<file path="src/rtl/lcd_hex_printer_if.sv">
// Handshake bundle between the binary-to-hex stage (master) and the LCD printer (slave).
// hex_ready is a level held until print_done is seen; print_done is held until hex_ready is seen low.
interface lcd_hex_printer_if;
  logic [127:0] hex_in;
  logic         hex_ready;
  logic         print_done;

  modport master (output hex_in, output hex_ready, input print_done);
  modport slave  (input hex_in, input hex_ready, output print_done);
endinterface

</file>
<file path="src/rtl/lcd_hex_printer.sv">
// Prints a latched 16-character string on LCD row 1 over the HD44780 4-bit bus,
// including power-up initialisation and all nibble/byte timing.
module lcd_hex_printer #(
  parameter int POWERUP_CYC    = 750000,
  parameter int INIT_LONG_CYC  = 205000,
  parameter int INIT_SHORT_CYC = 5000,
  parameter int SETUP_CYC      = 2,
  parameter int E_PULSE_CYC    = 12,
  parameter int NIBBLE_GAP_CYC = 50,
  parameter int CMD_WAIT_CYC   = 2000,
  parameter int CLEAR_WAIT_CYC = 82000
) (
  input  logic             clk,
  input  logic             rst,
  lcd_hex_printer_if.slave hex,
  output logic             init_done,
  output logic [3:0]       lcd_d,
  output logic             lcd_e,
  output logic             lcd_rs,
  output logic             lcd_rw,
  output logic [2:0]       fsm_state
);

  localparam logic [2:0] PWR_WAIT = 3'd0;
  localparam logic [2:0] INIT     = 3'd1;
  localparam logic [2:0] IDLE     = 3'd2;
  localparam logic [2:0] LATCH    = 3'd3;
  localparam logic [2:0] SEND     = 3'd4;
  localparam logic [2:0] DONE     = 3'd5;

  localparam logic [1:0] P_HI   = 2'd0;
  localparam logic [1:0] P_LO   = 2'd1;
  localparam logic [1:0] P_WAIT = 2'd2;

  localparam int SLOT_CYC = SETUP_CYC + E_PULSE_CYC + NIBBLE_GAP_CYC;

  function automatic int max2(input int a, input int b);
    return (a > b) ? a : b;
  endfunction

  localparam int MAX_CYC = max2(max2(max2(POWERUP_CYC, INIT_LONG_CYC),
                                     max2(INIT_SHORT_CYC, CMD_WAIT_CYC)),
                                max2(CLEAR_WAIT_CYC, SLOT_CYC));
  localparam int CNT_W = $clog2(MAX_CYC + 1);

  localparam logic [CNT_W-1:0] PWR_LAST   = CNT_W'(POWERUP_CYC - 1);
  localparam logic [CNT_W-1:0] LONG_LAST  = CNT_W'(INIT_LONG_CYC - 1);
  localparam logic [CNT_W-1:0] SHORT_LAST = CNT_W'(INIT_SHORT_CYC - 1);
  localparam logic [CNT_W-1:0] CMD_LAST   = CNT_W'(CMD_WAIT_CYC - 1);
  localparam logic [CNT_W-1:0] CLEAR_LAST = CNT_W'(CLEAR_WAIT_CYC - 1);
  localparam logic [CNT_W-1:0] SLOT_LAST  = CNT_W'(SLOT_CYC - 1);
  localparam logic [CNT_W-1:0] E_ON       = CNT_W'(SETUP_CYC);
  localparam logic [CNT_W-1:0] E_OFF      = CNT_W'(SETUP_CYC + E_PULSE_CYC);

  // Init steps 0..3 are single nibbles (only the high half is sent); 4..7 are full command bytes.
  function automatic logic [7:0] init_byte(input logic [2:0] stp);
    case (stp)
      3'd3:    return 8'h20;
      3'd4:    return 8'h28;
      3'd5:    return 8'h06;
      3'd6:    return 8'h0C;
      3'd7:    return 8'h01;
      default: return 8'h30;
    endcase
  endfunction

  function automatic logic [CNT_W-1:0] wait_last(input logic [2:0] st, input logic [2:0] stp);
    if (st == SEND) return CMD_LAST;
    case (stp)
      3'd0:    return LONG_LAST;
      3'd1:    return SHORT_LAST;
      3'd7:    return CLEAR_LAST;
      default: return CMD_LAST;
    endcase
  endfunction

  logic [2:0]       state, nxt_state;
  logic [2:0]       step, nxt_step;
  logic [1:0]       part, nxt_part;
  logic             cmd_phase, nxt_cmd_phase;
  logic [3:0]       char_idx, nxt_char_idx;
  logic [CNT_W-1:0] cnt, nxt_cnt, limit;
  logic             done_flag, nxt_done_flag, nxt_init_done;
  logic             latch_en, nib_only;
  logic [127:0]     text;
  logic [3:0]       rev_idx;
  logic [7:0]       nxt_byte;
  logic [4:0]       nxt_bus;
  logic             nxt_in_slot;

  always_comb begin
    nxt_state     = state;
    nxt_step      = step;
    nxt_part      = part;
    nxt_cmd_phase = cmd_phase;
    nxt_char_idx  = char_idx;
    nxt_cnt       = cnt + 1'b1;
    nxt_done_flag = done_flag;
    nxt_init_done = init_done;
    latch_en      = 1'b0;
    nib_only      = (state == INIT) && !step[2];
    limit         = (part == P_WAIT) ? wait_last(state, step) : SLOT_LAST;
    case (state)
      PWR_WAIT: begin
        if (cnt == PWR_LAST) begin
          nxt_state = INIT;
          nxt_step  = '0;
          nxt_part  = P_HI;
          nxt_cnt   = '0;
        end
      end
      INIT, SEND: begin
        if (cnt == limit) begin
          nxt_cnt = '0;
          if (part == P_HI) begin
            nxt_part = nib_only ? P_WAIT : P_LO;
          end else if (part == P_LO) begin
            nxt_part = P_WAIT;
          end else begin
            nxt_part = P_HI;
            if (state == INIT) begin
              if (step == 3'd7) begin
                nxt_state     = IDLE;
                nxt_init_done = 1'b1;
              end else begin
                nxt_step = step + 3'd1;
              end
            end else if (cmd_phase) begin
              nxt_cmd_phase = 1'b0;
            end else if (char_idx == 4'd15) begin
              // Completion is tied to char 15's wait, not to the index wrapping.
              nxt_state     = DONE;
              nxt_done_flag = 1'b1;
            end else begin
              nxt_char_idx = char_idx + 4'd1;
            end
          end
        end
      end
      IDLE: begin
        nxt_cnt = '0;
        if (hex.hex_ready && !done_flag) begin
          latch_en  = 1'b1;
          nxt_state = LATCH;
        end
      end
      LATCH: begin
        nxt_state     = SEND;
        nxt_cmd_phase = 1'b1;
        nxt_char_idx  = '0;
        nxt_part      = P_HI;
        nxt_cnt       = '0;
      end
      DONE: begin
        nxt_cnt = '0;
        if (!hex.hex_ready) begin
          nxt_done_flag = 1'b0;
          nxt_state     = IDLE;
        end
      end
      default: begin
        nxt_state = PWR_WAIT;
        nxt_cnt   = '0;
      end
    endcase
  end

  // Bus outputs are registered from the upcoming state so they change exactly at slot boundaries.
  always_comb begin
    rev_idx     = 4'd15 - nxt_char_idx;
    nxt_in_slot = ((nxt_state == INIT) || (nxt_state == SEND)) && (nxt_part != P_WAIT);
    if (nxt_state == INIT)  nxt_byte = init_byte(nxt_step);
    else if (nxt_cmd_phase) nxt_byte = 8'h80;
    else                    nxt_byte = text[{rev_idx, 3'b000} +: 8];
    nxt_bus = {(nxt_state == SEND) && !nxt_cmd_phase,
               (nxt_part == P_HI) ? nxt_byte[7:4] : nxt_byte[3:0]};
  end

  always_ff @(posedge clk) begin
    if (rst) begin
      state     <= PWR_WAIT;
      step      <= '0;
      part      <= P_HI;
      cmd_phase <= 1'b0;
      char_idx  <= '0;
      cnt       <= '0;
      done_flag <= 1'b0;
      init_done <= 1'b0;
      text      <= '0;
      lcd_e     <= 1'b0;
      lcd_rs    <= 1'b0;
      lcd_d     <= 4'h0;
    end else begin
      state     <= nxt_state;
      step      <= nxt_step;
      part      <= nxt_part;
      cmd_phase <= nxt_cmd_phase;
      char_idx  <= nxt_char_idx;
      cnt       <= nxt_cnt;
      done_flag <= nxt_done_flag;
      init_done <= nxt_init_done;
      if (latch_en) text <= hex.hex_in;
      lcd_e <= nxt_in_slot && (nxt_cnt >= E_ON) && (nxt_cnt < E_OFF);
      if (nxt_in_slot && (nxt_cnt == '0)) begin
        lcd_rs <= nxt_bus[4];
        lcd_d  <= nxt_bus[3:0];
      end
    end
  end

  assign hex.print_done = done_flag;
  assign lcd_rw         = 1'b0;
  assign fsm_state      = state;

endmodule

</file>
<file path="src/flat_wrapper.sv">
// flat-port wrapper written by rule: the top's interface ports become plain ports
module lcd_hex_printer_flat 
#(
  parameter int POWERUP_CYC    = 750000,
  parameter int INIT_LONG_CYC  = 205000,
  parameter int INIT_SHORT_CYC = 5000,
  parameter int SETUP_CYC      = 2,
  parameter int E_PULSE_CYC    = 12,
  parameter int NIBBLE_GAP_CYC = 50,
  parameter int CMD_WAIT_CYC   = 2000,
  parameter int CLEAR_WAIT_CYC = 82000
)
  (clk, rst, init_done, lcd_d, lcd_e, lcd_rs, lcd_rw, fsm_state, hex_hex_in, hex_hex_ready, hex_print_done);
  lcd_hex_printer_if hex_i ();
  input  logic clk;
  input  logic rst;
  output logic init_done;
  output logic [3:0] lcd_d;
  output logic lcd_e;
  output logic lcd_rs;
  output logic lcd_rw;
  output logic [2:0] fsm_state;
  input wire logic [$bits(hex_i.hex_in)-1:0] hex_hex_in;
  input wire logic [$bits(hex_i.hex_ready)-1:0] hex_hex_ready;
  output wire logic [$bits(hex_i.print_done)-1:0] hex_print_done;
  assign hex_i.hex_in = hex_hex_in;
  assign hex_i.hex_ready = hex_hex_ready;
  assign hex_print_done = hex_i.print_done;
  lcd_hex_printer #(.POWERUP_CYC(POWERUP_CYC), .INIT_LONG_CYC(INIT_LONG_CYC), .INIT_SHORT_CYC(INIT_SHORT_CYC), .SETUP_CYC(SETUP_CYC), .E_PULSE_CYC(E_PULSE_CYC), .NIBBLE_GAP_CYC(NIBBLE_GAP_CYC), .CMD_WAIT_CYC(CMD_WAIT_CYC), .CLEAR_WAIT_CYC(CLEAR_WAIT_CYC)) u_core (.clk(clk), .rst(rst), .hex(hex_i), .init_done(init_done), .lcd_d(lcd_d), .lcd_e(lcd_e), .lcd_rs(lcd_rs), .lcd_rw(lcd_rw), .fsm_state(fsm_state));
endmodule
</file>
<file path="config.mk">
export PLATFORM = ihp-sg13g2
export DESIGN_NAME = lcd_hex_printer_flat
export DESIGN_NICKNAME = d
export VERILOG_FILES = /design/src/rtl/lcd_hex_printer_if.sv /design/src/rtl/lcd_hex_printer.sv /design/src/flat_wrapper.sv
export SDC_FILE = /design/constraint.sdc
export NUM_CORES = 1
export LEC_CHECK = 0
export ABC_AREA = 1
export ABC_CLOCK_PERIOD_IN_PS = 2950
export BUFFER_PORTS_ARGS = -buffer_cell sg13g2_buf_2
export CORE_ASPECT_RATIO = 1.5
export CORE_MARGIN = 20
export CORE_UTILIZATION = 40
export CTS_BUF_LIST = sg13g2_buf_2
export DETAILED_ROUTE_END_ITERATION = 8
export GPL_ROUTABILITY_DRIVEN = 0
export PLACE_DENSITY = 0.61
export SLEW_MARGIN = 10
export SYNTH_ARGS = -nofsm -noshare
export SYNTH_HDL_FRONTEND = slang
export SYNTH_SLANG_ARGS = --single-unit
</file>
<file path="constraint.sdc">
create_clock -name clk -period 2.95 [get_ports clk]
set_clock_uncertainty 0.05 [all_clocks]
set_input_delay 0 -clock clk [delete_from_list [all_inputs] [get_ports clk]]
set_output_delay 0 -clock clk [all_outputs]
set_load 0.1 [all_outputs]
</file>
# [Word-level counts from Yosys, hierarchy flattened]
# Cells that the tools add are included.
[classes] n_addsub=4 n_lt_le_gt_ge=2 eq_ne=27 shifts=1 mux=58 bitwise=2 n_reduce_logical=20
[op_table] operator="$shiftx A128 B8 Y8" count=1
[op_table] operator="$mux W20" count=5
[op_table] operator="$pmux W18 S3" count=1
[op_table] operator="$mux W3" count=16
[op_table] operator="$pmux W20 S2" count=1
[op_table] operator="$pmux W6 S5" count=1
[op_table] operator="$mux W4" count=7
[op_table] operator="$eq A3 B3 Y1 const B" count=8
[op_table] operator="$add A20 B1 Y20 const B" count=1
[op_table] operator="$eq A20 B20 Y1" count=1
[op_table] operator="$eq A20 B20 Y1 const B" count=1
[op_table] operator="$ge A20 B2 Y1 const B" count=1
[op_table] operator="$logic_not A20 Y1" count=1
[op_table] operator="$lt A20 B4 Y1 const B" count=1
[op_table] operator="$mux W8" count=2
[op_table] operator="$pmux W3 S5" count=1
[op_table] operator="$mux W1" count=14
[op_table] operator="$ne A2 B2 Y1 const B" count=6
[op_table] operator="$mux W2" count=5
[op_table] operator="$eq A3 B1 Y1 const B" count=3
[op_table] operator="$eq A3 B2 Y1 const B" count=3
[op_table] operator="$pmux W4 S2" count=1
[op_table] operator="$reduce_and A8 Y1" count=1
[op_table] operator="$logic_and A1 B1 Y1" count=7
[op_table] operator="18 further kinds" count=25
[totals] reg_bits=169 input_bits=131 out_inout_bits=12 word_cells=126

# [Longest topological paths before layout]
# Gate-level depths: netlist of the first run.
[depth] depth_word=13 ltp_mapped=28 ltp_nobuf=25

# [Worst setup path before layout of the first run]
# No wires, ideal clock.
[synth_timing] kind="reg2reg" startpoint="reg u_core.state[1] (netlist: u_core.fsm_state[1])" endpoint="reg u_core.lcd_d[2]" setup_ns=0.125 arrival_ns=2.319 required_time_ns=2.775 setup_slack_ns=0.456 stages_incl_launch_ff=25 n_path_buf=4 synth_period_minus_slack_ns=2.494 cell_sequence="dfrbpq_1 nor2_2 nand2_1 buf_2 nand2_1 nor2_1 nand2b_1 nand2_1 nand3_1 nor2_2 nand3_1 nor3_2 nor2b_1 nor2b_1 nand2_2 nand2_1 buf_8 buf_8 buf_4 nand3_1 nand3_1 nand2_1 a21oi_2 nand2_2 a21oi_2"
[synth_via] elab_chain_len=12 word_cells_on_any_way=63 classes_between="add/sub: 1; eq/ne: 14; shift: 1; mux: 39; reduce/logical: 8"
[synth_rtl] item="start, declared" line_no="lcd_hex_printer.sv:77" source="logic [2:0] state, nxt_state;"
[synth_rtl] item="start signal, assigned" line_no="lcd_hex_printer.sv:194" source="state <= nxt_state;"
[synth_rtl] item="$eq A3 B3 Y1" line_no="lcd_hex_printer.sv:68, lcd_hex_printer.sv:103"
[synth_rtl] item="$mux W1" line_no="lcd_hex_printer.sv:68" source="if (st == SEND) return CMD_LAST;"
[synth_rtl] item="$mux W20" line_no="lcd_hex_printer.sv:69" source="case (stp)"
[synth_rtl] item="$mux W20" line_no="lcd_hex_printer.sv:102" source="limit = (part == P_WAIT) ? wait_last(state, step) : SLOT_LAST;"
[synth_rtl] item="$eq A20 B20 Y1" line_no="lcd_hex_printer.sv:113" source="if (cnt == limit) begin"
[synth_rtl] item="$mux W4" line_no="lcd_hex_printer.sv:113"
[synth_rtl] item="$pmux W4 S2" line_no="lcd_hex_printer.sv:103" source="case (state)"
[synth_rtl] item="$sub A4 B4 Y4" line_no="lcd_hex_printer.sv:170" source="rev_idx = 4'd15 - nxt_char_idx;"
[synth_rtl] item="$shiftx A128 B8 Y8" line_no="lcd_hex_printer.sv:174" source="else nxt_byte = text[{rev_idx, 3'b000} +: 8];"
[synth_rtl] item="$mux W8" line_no="lcd_hex_printer.sv:173" source="else if (nxt_cmd_phase) nxt_byte = 8'h80;"
[synth_rtl] item="$mux W8" line_no="lcd_hex_printer.sv:172" source="if (nxt_state == INIT) nxt_byte = init_byte(nxt_step);"
[synth_rtl] item="$mux W4" line_no="lcd_hex_printer.sv:176" source="(nxt_part == P_HI) ? nxt_byte[7:4] : nxt_byte[3:0]};"
[synth_rtl] item="end signal, assigned" line_no="lcd_hex_printer.sv:206" source="lcd_d <= nxt_bus[3:0];"
[synth_rtl] item="end, declared" line_no="lcd_hex_printer.sv:17" source="output logic [3:0] lcd_d,"
# Parallel ways exist; a longest one is shown, timed or not.
# A chain may end at the register's enable or synchronous reset.

# [Final worst setup path of the first run]
[layout_timing] startpoint="reg u_core.step[1]" endpoint="reg u_core.lcd_d[2]"
[layout_via] elab_chain_len=12 word_cells_on_any_way=48 classes_between="add/sub: 2; eq/ne: 11; shift: 1; mux: 28; reduce/logical: 6"
[layout_rtl] item="start, declared" line_no="lcd_hex_printer.sv:78" source="logic [2:0] step, nxt_step;"
[layout_rtl] item="start signal, assigned" line_no="lcd_hex_printer.sv:195" source="step <= nxt_step;"
[layout_rtl] item="$eq A3 B3 Y1, or another cell as far along" line_no="lcd_hex_printer.sv:69, lcd_hex_printer.sv:122"
[layout_rtl] item="$pmux W18 S3" line_no="lcd_hex_printer.sv:69"
[layout_rtl] item="$mux W20" line_no="lcd_hex_printer.sv:69"
[layout_rtl] item="$mux W20" line_no="lcd_hex_printer.sv:102"
[layout_rtl] item="$eq A20 B20 Y1" line_no="lcd_hex_printer.sv:113"
[layout_rtl] item="$mux W4" line_no="lcd_hex_printer.sv:113"
[layout_rtl] item="$pmux W4 S2" line_no="lcd_hex_printer.sv:103"
[layout_rtl] item="$sub A4 B4 Y4" line_no="lcd_hex_printer.sv:170"
[layout_rtl] item="$shiftx A128 B8 Y8" line_no="lcd_hex_printer.sv:174"
[layout_rtl] item="$mux W8" line_no="lcd_hex_printer.sv:173"
[layout_rtl] item="$mux W8" line_no="lcd_hex_printer.sv:172"
[layout_rtl] item="$mux W4" line_no="lcd_hex_printer.sv:176"
# Parallel ways exist; a longest one is shown, timed or not.

==> impl_results.html, run 1 <==
<table>
<tr><th>Metric</th><th>Value</th></tr>
<tr><th colspan="2">Status</th></tr>
<tr><td>Result of the run</td><td>finished, violations left</td></tr>
<tr><td>Failing checks</td><td>max-fanout violations</td></tr>
<tr><th colspan="2">Setup path</th></tr>
<tr><td>Required time of the worst setup path</td><td>3.25 ns</td></tr>
<tr><td>Arrival time at the worst endpoint</td><td>3.00 ns</td></tr>
<tr><td>Start-to-end type of the worst setup path</td><td>reg -&gt; reg</td></tr>
<tr><td>Critical Path Source Type</td><td>flop</td></tr>
<tr><td>Worst setup EP type</td><td>flop</td></tr>
<tr><td>Max FO, Critical Path</td><td>8</td></tr>
<tr><th colspan="2">Logic synthesis</th></tr>
<tr><td>Mapped Area</td><td>0.0173 mm^2</td></tr>
<tr><td>Number of distinct library cell variants in the gate-level netlist after synthesis</td><td>32</td></tr>
<tr><td>Flop and latch count out of synthesis</td><td>169</td></tr>
<tr><td>Dominant cell by count in the synthesized netlist</td><td>nand2_1</td></tr>
<tr><td>Sequential-to-total area share from yosys stat</td><td>47.8%</td></tr>
<tr><td>Synth cell count leaders</td><td>204 x nand2_1, 179 x inv_1, 169 x dfrbpq_1, 162 x a21oi_1, 156 x o21ai_1</td></tr>
<tr><td>Number of standard cells after synthesis</td><td>1,264</td></tr>
<tr><td>Largest area contributor in the netlist</td><td>dfrbpq_1</td></tr>
<tr><td>Synth warnings</td><td>1</td></tr>
<tr><td>Prevailing post-synth register cell</td><td>dfrbpq_1</td></tr>
<tr><td>Main area contributors after synthesis</td><td>dfrbpq_1 48%, nand2_1 8.5%, a21oi_1 8.5%</td></tr>
<tr><td>Synth top area share</td><td>47.8%</td></tr>
<tr><td>Average instance area after synthesis</td><td>13.7 um^2</td></tr>
<tr><th colspan="2">Timing</th></tr>
<tr><td>Number of max-fanout violations in the final report</td><td>1</td></tr>
<tr><td>Fin crit period</td><td>2.70 ns</td></tr>
<tr><td>Post-route setup slack</td><td>0.248 ns</td></tr>
<tr><td># setup viols final</td><td>0</td></tr>
<tr><td>Fin crit share</td><td>91.6%</td></tr>
<tr><td>Total Negative Setup Slacks</td><td>0 ns</td></tr>
<tr><td>Slew margin rel.</td><td>90.2%</td></tr>
<tr><td>Hold violation total from the final report</td><td>0</td></tr>
<tr><td>Max Fclk</td><td>370 MHz</td></tr>
<tr><td>Setup repair after global routing missed its margin</td><td>no</td></tr>
<tr><td>Max-slew violation total from the final report</td><td>0</td></tr>
<tr><td>Least-Margin Pin Slew</td><td>0.246 ns</td></tr>
<tr><th colspan="2">Global route</th></tr>
<tr><td>Number of global-route vias before repair</td><td>9,865</td></tr>
<tr><td>Initial antenna violation count</td><td>1</td></tr>
<tr><td>Overall track demand over capacity in global routing</td><td>9.68%</td></tr>
<tr><td>Overflow left after global routing</td><td>0</td></tr>
<tr><td>Pin count of the biggest net entering global routing</td><td>17</td></tr>
<tr><td>First-pass GRT wire length</td><td>67,400 um</td></tr>
<tr><th colspan="2">Floorplanning</th></tr>
<tr><td>Vertical die dimension</td><td>295 um</td></tr>
<tr><td>Std-Cell Core Area</td><td>0.0423 mm^2</td></tr>
<tr><td>Standard-cell row count</td><td>66</td></tr>
<tr><td>Die width</td><td>210 um</td></tr>
<tr><td>Die ar.</td><td>0.0619 mm^2</td></tr>
<tr><td>Effective utilization at floorplan</td><td>41.0%</td></tr>
<tr><td>Well-tap cell count</td><td>0</td></tr>
<tr><td>Boundary pin count</td><td>143</td></tr>
<tr><th colspan="2">Clocking</th></tr>
<tr><td>TritonCTS clock tree</td><td>built</td></tr>
<tr><td>CTS Buf Count</td><td>49</td></tr>
<tr><td>Clk Tree Root Cell</td><td>buf_2</td></tr>
<tr><td>Clock-pin slew on the worst setup and hold paths</td><td>0.08 ns</td></tr>
<tr><td>Clock insertion delay at the later pin of the skew report</td><td>0.46 ns</td></tr>
<tr><td>Clock tree sinks</td><td>169</td></tr>
<tr><td>Max Root-Sink Buffers</td><td>3</td></tr>
<tr><td>CTS H-Tree Depth</td><td>5</td></tr>
<tr><th colspan="2">Drt</th></tr>
<tr><td>Wirelength per Cell</td><td>24.8 um</td></tr>
<tr><td>Antenna violation net count after detailed routing</td><td>0</td></tr>
<tr><td>Pre-antenna DRT Iters</td><td>5</td></tr>
<tr><td>Initial drt markers</td><td>763</td></tr>
<tr><td>DRC violations left</td><td>0</td></tr>
<tr><td>Post-detailed-routing wire length</td><td>45,400 um</td></tr>
<tr><td>Via total after detailed routing</td><td>10,170</td></tr>
<tr><td>Vias per inst</td><td>5.55</td></tr>
<tr><th colspan="2">Place</th></tr>
<tr><td>Worst setup slack before clock tree synthesis</td><td>0.0964 ns</td></tr>
<tr><td>Number of buffers inserted by port buffering</td><td>141</td></tr>
<tr><td>Post-detail-place hpwl</td><td>35,000 um</td></tr>
<tr><td>DP Cell Count</td><td>1,610</td></tr>
<tr><th colspan="2">Worst hold path</th></tr>
<tr><td>HP Class</td><td>in -&gt; reg</td></tr>
<tr><th colspan="2">Pwr</th></tr>
<tr><td>Switching share of power</td><td>15.6%</td></tr>
<tr><td>Peak supply drop</td><td>3.71 mV</td></tr>
<tr><td>Switching power</td><td>0.000662 W</td></tr>
<tr><td>Share of total power in the clock network</td><td>21.0%</td></tr>
<tr><td>Combinational fraction of design power</td><td>6.5%</td></tr>
<tr><td>Static leakage power</td><td>1320 nW</td></tr>
<tr><td>Power density over the cells</td><td>184 mW/mm^2</td></tr>
<tr><td>Register share of total power</td><td>72.6%</td></tr>
<tr><td>Internal power component</td><td>0.00357 W</td></tr>
<tr><th colspan="2">Layout</th></tr>
<tr><td>Fraction of final layout cells sized beyond drive strength 1</td><td>14.1%</td></tr>
<tr><td>Final non-filler cell total</td><td>1,833</td></tr>
<tr><td>Layout Area Growth over Synthesis</td><td>32.8%</td></tr>
<tr><td>Post-layout nets</td><td>1,956</td></tr>
<tr><th colspan="2">Job</th></tr>
<tr><td>Max-cap violations</td><td>0</td></tr>
</table>
-- registers in the layout (all words and copies together), names as in the netlist --
name,count
u_core.cmd_phase,1
u_core.hex.print_done,1
u_core.char_idx,4
u_core.step,3
u_core.text,128
u_core.part,2
u_core.cnt,20
u_core.fsm_state,3
u_core.lcd_d,4
u_core.lcd_rs,1
u_core.init_done,1
u_core.lcd_e,1
-- layer usage --
metal   global-route usage, %  vias up  wire length (um)
Metal2                   27.1     4598             25500
Metal1                      -     5207                 -
Metal3                   12.5      365             16700
Metal4                   1.03        0              3210
Metal5                      0        -                 0
-- placed cells by master, fill, tap and decap left out, types with 119 or more instances in the layout --
master | netlist | final
a21oi_1 | 162 | 160
buf_1 | 52 | 119
buf_2 | 10 | 199
dfrbpq_1 | 169 | 165
dlygate4sd3_1 | 0 | 151
inv_1 | 179 | 187
nand2_1 | 204 | 200
nand3_1 | 138 | 138
o21ai_1 | 156 | 156
tiehi | 1 | 169
-- per-stage QoR --
| stage | total power, W | hold WS, ns | utilization (%) | area, um^2 |
|---|---|---|---|---|
| 4_1_cts | 0.00423 | 0.0135 | 53.5 | 22600 |
| 3_3_place_gp | 0.00328 | 0.161 | 47.0 | 19900 |
| 6_report | 0.00424 | 0.0682 | 54.4 | 23000 |
| 3_5_place_dp | 0.00328 | 0.161 | 47.0 | 19900 |
| 2_1_floorplan | 0.00320 | 0.0903 | - | 18500 |
| 5_1_grt | 0.00437 | -0.0173 | 54.4 | 23000 |
-- power groups by stage --
stage,clock (W),sequential [W],combinational (W)
2_1_floorplan,0,0.00313,0.0000643
3_3_place_gp,0,0.00313,0.000147
3_5_place_dp,0,0.00313,0.000148
4_1_cts,0.000904,0.00307,0.000253
5_1_grt,0.00100,0.00307,0.000296
6_report,0.000889,0.00308,0.000273
-- critical path, cell delays in order (launching register included) --
cell      delay (ns)
dfrbpq_2        0.26
nand3_1         0.13
buf_4           0.11
nand2_1         0.06
nand2_1         0.12
nand3_1         0.06
nand3_1         0.14
nor2_2          0.10
nand2_1         0.07
nor2_2          0.10
nand2_2         0.09
nor2_1          0.07
nor2_1          0.07
a21oi_2         0.14
buf_2           0.16
buf_1           0.18
nand2_1         0.08
nand3_1         0.07
nand3_1         0.14
nand3_1         0.10
nand2_1         0.08
a21oi_2         0.08
nand2_2         0.06
a21oi_2         0.05
-- cell type report --
type / instances / area, um^2
repair buffers: 423 / 4740
multi-input cells: 826 / 7210
tie cells: 170 / 1230
diodes: 1 / 5.44
clock inverters: 9 / 49.0
clock buffers: 49 / 445
fillers: 2462 / 19300
flip-flops and latches: 169 / 8290
inverters: 186 / 1030
-- logic make-up after synthesis --
logic type | after synthesis | synth area share, %
buf+inv | 267 | 10.7
compound gates | 327 | 17.3
simple gates | 498 | 24.0
flops | 169 | 47.8
xor+xnor | 1 | 0.0838
other cells | 2 | 0.0838
-- final timing paths --
path / slack [ns] / depth (start not counted) / end / startpoint
max: 0.25 / 23 / u_core.lcd_d[2] / u_core.step[1]
min: 0.07 / 4 / u_core.text[45] / hex_hex_in[45]
max reg2reg: 0.25 / 23 / u_core.lcd_d[2] / u_core.step[1]
min reg2reg: 0.25 / 2 / u_core.text[64] / u_core.text[64]
-- repair_timing --
item / 4_1_cts / 5_1_grt
setup endpoints to repair: 0 / 5
resized for setup: 0 / 17
endpoints found under the hold margin: 156 / 14
setup buffers: 0 / 13
hold buffers: 137 / 14
(Power assumes the default switching activity.)
==> run 2: changes to the inputs <==
CORE_ASPECT_RATIO = 0.5   (was 1.5)
CORE_UTILIZATION = 45   (was 40)
PLACE_DENSITY = 0.67   (was 0.61)
==> run 2 against run 1 <==
Against the previous run: the flow still finishes with violations (max-fanout violations); largest cell class unchanged; clock-buffer cell count unchanged; worst setup slack worse by 0.086 ns; critical endpoint is now u_core.lcd_d[1]; combinational power about the same; die area down 8.3%; maximum frequency down 3.1%; non-clock buffer count down 2; hold slack better by 0.016 ns; total power up 0.56%; sequential cell count unchanged.
==> impl_results.html, run 2 (same netlist as run 1, synthesis figures left out) <==
<table>
<tr><th>Metric</th><th>Value</th></tr>
<tr><th colspan="2">Layout</th></tr>
<tr><td>Number of flip-flops in the largest register</td><td>128</td></tr>
<tr><td>Post-layout nets</td><td>1,954</td></tr>
<tr><td>Register ranked first by flip-flop count</td><td>u_core.text</td></tr>
<tr><td>Largest registers</td><td>u_core.text: 128 flops, u_core.cnt: 20 flops</td></tr>
<tr><td>Fraction of final layout cells sized beyond drive strength 1</td><td>14.0%</td></tr>
<tr><td>Most frequent standard cell in the layout excluding fill and tap cells</td><td>nand2_1</td></tr>
<tr><td>Final non-filler cell total</td><td>1,830</td></tr>
<tr><td>Layout Area Growth over Synthesis</td><td>33.1%</td></tr>
<tr><td>Leading cell types in the layout, fill and taps excluded</td><td>201 x nand2_1, 199 x buf_2, 188 x inv_1</td></tr>
<tr><td>Number of inserted filler cells in the final layout</td><td>1,927</td></tr>
<tr><td>Number of antenna cells inserted</td><td>0</td></tr>
<tr><th colspan="2">Floorplanning</th></tr>
<tr><td>Vertical die dimension</td><td>179 um</td></tr>
<tr><td>Boundary pin count</td><td>143</td></tr>
<tr><td>Effective utilization at floorplan</td><td>47.3%</td></tr>
<tr><td>Die width</td><td>317 um</td></tr>
<tr><td>Std-Cell Core Area</td><td>0.0366 mm^2</td></tr>
<tr><td>Well-tap cell count</td><td>0</td></tr>
<tr><td>Die ar.</td><td>0.0567 mm^2</td></tr>
<tr><td>Standard-cell row count</td><td>35</td></tr>
<tr><th colspan="2">Drt</th></tr>
<tr><td>DRC violations left</td><td>0</td></tr>
<tr><td>Wire length on Metal2</td><td>24,400 um</td></tr>
<tr><td>Metal3 Routed Length</td><td>17,000 um</td></tr>
<tr><td>Via total after detailed routing</td><td>10,029</td></tr>
<tr><td>Post-detailed-routing wire length</td><td>42,900 um</td></tr>
<tr><td>Detail Route Metal4 WL</td><td>1530 um</td></tr>
<tr><td>Vias per inst</td><td>5.48</td></tr>
<tr><td>Initial drt markers</td><td>512</td></tr>
<tr><td>Antenna violation net count after detailed routing</td><td>0</td></tr>
<tr><td>Pre-antenna DRT Iters</td><td>5</td></tr>
<tr><td>Wirelength per Cell</td><td>23.5 um</td></tr>
<tr><th colspan="2">Setup path</th></tr>
<tr><td>Max FO, Critical Path</td><td>8</td></tr>
<tr><td>Worst setup EP type</td><td>flop</td></tr>
<tr><td>Cell breakdown of the critical path</td><td>nand3_1 -&gt; nand2_1 -&gt; nand2_1 -&gt; nand3_1 -&gt; nand3_1 -&gt; nor2_2 -&gt; nand2_1 -&gt; nor2_2 -&gt; nand2_2 -&gt; o21ai_1 -&gt; nand2_1 -&gt; nand2b_1 -&gt; buf_1 -&gt; nand2_1 -&gt; nand3_1 -&gt; nand3_1 -&gt; nand3_1 -&gt; nand3_1 -&gt; nand3_1 -&gt; a21oi_1</td></tr>
<tr><td>Critical Path Source Type</td><td>flop</td></tr>
<tr><td>Kind of cell adding the most delay to the critical path</td><td>simple AND/OR/NAND/NOR gates</td></tr>
<tr><td>Required time of the worst setup path</td><td>3.23 ns</td></tr>
<tr><td>Buffer and inverter count on the worst path</td><td>1</td></tr>
<tr><td>Reg2Reg Depth</td><td>20</td></tr>
<tr><td>Start-to-end type of the worst setup path</td><td>reg -&gt; reg</td></tr>
<tr><td>Total stage count of the critical path</td><td>20</td></tr>
<tr><td>CP most frequent cell</td><td>nand3_1</td></tr>
<tr><td>Critical Path Slowest Stage Cell</td><td>dfrbpq_1</td></tr>
<tr><td>Arrival time at the worst endpoint</td><td>3.07 ns</td></tr>
<tr><td>Biggest cell delay along the critical path</td><td>0.28 ns</td></tr>
<tr><th colspan="2">Clocking</th></tr>
<tr><td>CTS Buf Count</td><td>49</td></tr>
<tr><td>Clock tree sinks</td><td>169</td></tr>
<tr><td>Clock-pin slew on the worst setup and hold paths</td><td>0.08 ns</td></tr>
<tr><td>Clk Tree Root Cell</td><td>buf_2</td></tr>
<tr><td>Max Root-Sink Buffers</td><td>3</td></tr>
<tr><td>Clock insertion delay at the later pin of the skew report</td><td>0.44 ns</td></tr>
<tr><td>CTS H-Tree Depth</td><td>5</td></tr>
<tr><td>TritonCTS clock tree</td><td>built</td></tr>
<tr><th colspan="2">Timing</th></tr>
<tr><td># setup viols final</td><td>0</td></tr>
<tr><td>Fin crit share</td><td>94.5%</td></tr>
<tr><td>Number of max-fanout violations in the final report</td><td>1</td></tr>
<tr><td>Fin crit period</td><td>2.79 ns</td></tr>
<tr><td>Total Negative Setup Slacks</td><td>0 ns</td></tr>
<tr><td>Max Fclk</td><td>359 MHz</td></tr>
<tr><td>Slew margin rel.</td><td>87.1%</td></tr>
<tr><td>Least-Margin Pin Slew</td><td>0.323 ns</td></tr>
<tr><td>Hold violation total from the final report</td><td>0</td></tr>
<tr><td>Post-route setup slack</td><td>0.162 ns</td></tr>
<tr><td>Max-slew violation total from the final report</td><td>0</td></tr>
<tr><th colspan="2">Pwr</th></tr>
<tr><td>Register share of total power</td><td>72.1%</td></tr>
<tr><td>Static leakage power</td><td>986 nW</td></tr>
<tr><td>Power density over the cells</td><td>185 mW/mm^2</td></tr>
<tr><td>Combinational fraction of design power</td><td>6.4%</td></tr>
<tr><td>Peak supply drop</td><td>4.42 mV</td></tr>
<tr><td>Internal power component</td><td>0.00357 W</td></tr>
<tr><td>Switching power</td><td>0.000688 W</td></tr>
<tr><td>Switching share of power</td><td>16.1%</td></tr>
<tr><td>Share of total power in the clock network</td><td>21.5%</td></tr>
<tr><th colspan="2">Place</th></tr>
<tr><td>DP Cell Count</td><td>1,615</td></tr>
<tr><td>Post-detail-place hpwl</td><td>32,400 um</td></tr>
<tr><td>Number of buffers inserted by port buffering</td><td>141</td></tr>
<tr><td>Worst setup slack before clock tree synthesis</td><td>-0.0503 ns</td></tr>
<tr><th colspan="2">Global route</th></tr>
<tr><td>Overflow left after global routing</td><td>0</td></tr>
<tr><td>Initial antenna violation count</td><td>0</td></tr>
<tr><td>Number of global-route vias before repair</td><td>9,985</td></tr>
<tr><td>Pin count of the biggest net entering global routing</td><td>17</td></tr>
<tr><td>Overall track demand over capacity in global routing</td><td>9.84%</td></tr>
<tr><td>First-pass GRT wire length</td><td>66,200 um</td></tr>
<tr><th colspan="2">Worst hold path</th></tr>
<tr><td>HP Class</td><td>in -&gt; reg</td></tr>
<tr><td>Number of cells on the worst hold path</td><td>4</td></tr>
<tr><th colspan="2">Job</th></tr>
<tr><td>Max-cap violations</td><td>0</td></tr>
<tr><th colspan="2">Status</th></tr>
<tr><td>Result of the run</td><td>finished, violations left</td></tr>
<tr><td>Failing checks</td><td>max-fanout violations</td></tr>
</table>
[run 2: what timing repair did]
item / in CTS / in global routing
setup endpoints to repair: 2 / 4
hold buffers: 153 / 0
resized for setup: 2 / 10
cloned: 0 / 0
pin swaps: 0 / 4
setup buffers: 0 / 4
endpoints found under the hold margin: 140 / 0
[run 2: power by group through the flow]
stage | registers, W | clock network, W | logic [W]
CTS | 0.00307 | 0.000931 | 0.000262
global placement | 0.00313 | 0 | 0.000141
floorplan | 0.00313 | 0 | 0.0000643
finish | 0.00307 | 0.000917 | 0.000273
global route | 0.00306 | 0.00102 | 0.000296
detailed placement | 0.00313 | 0 | 0.000143
[run 2: final cells by class]
class	instances	area (um^2)	area share, %
clock buffer	49	445	1.93
sequential	169	8280	35.9
clock inverter	9	49.0	0.213
inverter	186	1030	4.48
timing repair buffer	421	4800	20.8
multi-input combinational	826	7200	31.2
tie	170	1230	5.35
[run 2: final timing paths]
check,endpoint,start,slack (ns)
hold / removal,u_core.text[69],hex_hex_in[69],0.08
setup reg to reg,u_core.lcd_d[1],u_core.step[1],0.16
setup / recovery,u_core.lcd_d[1],u_core.step[1],0.16
hold reg to reg,u_core.text[58],u_core.text[58],0.25
[run 2: worst reg2reg max path: cells and delay by family (launching register included)]
family / cells / stage delay [ns]
AOI/OAI and AO/OA: 2 / 0.23
and+or+nand+nor: 17 / 1.91
buffers and inverters: 1 / 0.24
DFF: 1 / 0.28
[run 2: per-layer routing]
metal	share of wire (%)	track usage (%)
Metal5	0	0
Metal2	57	26.7
Metal4	3.6	0.140
Metal3	40	14.1
[run 2: per-stage QoR]
step                      area (um^2)  utilization, %  power [W]  hold slack [ns]
after floorplan                 18500               -    0.00320           0.0903
after global placement          20000            54.5    0.00328            0.156
after detailed placement        20000            54.5    0.00328            0.159
after CTS                       23000            62.7    0.00426           0.0510
after global routing            23000            62.9    0.00438           0.0246
final                           23000            62.9    0.00426           0.0838
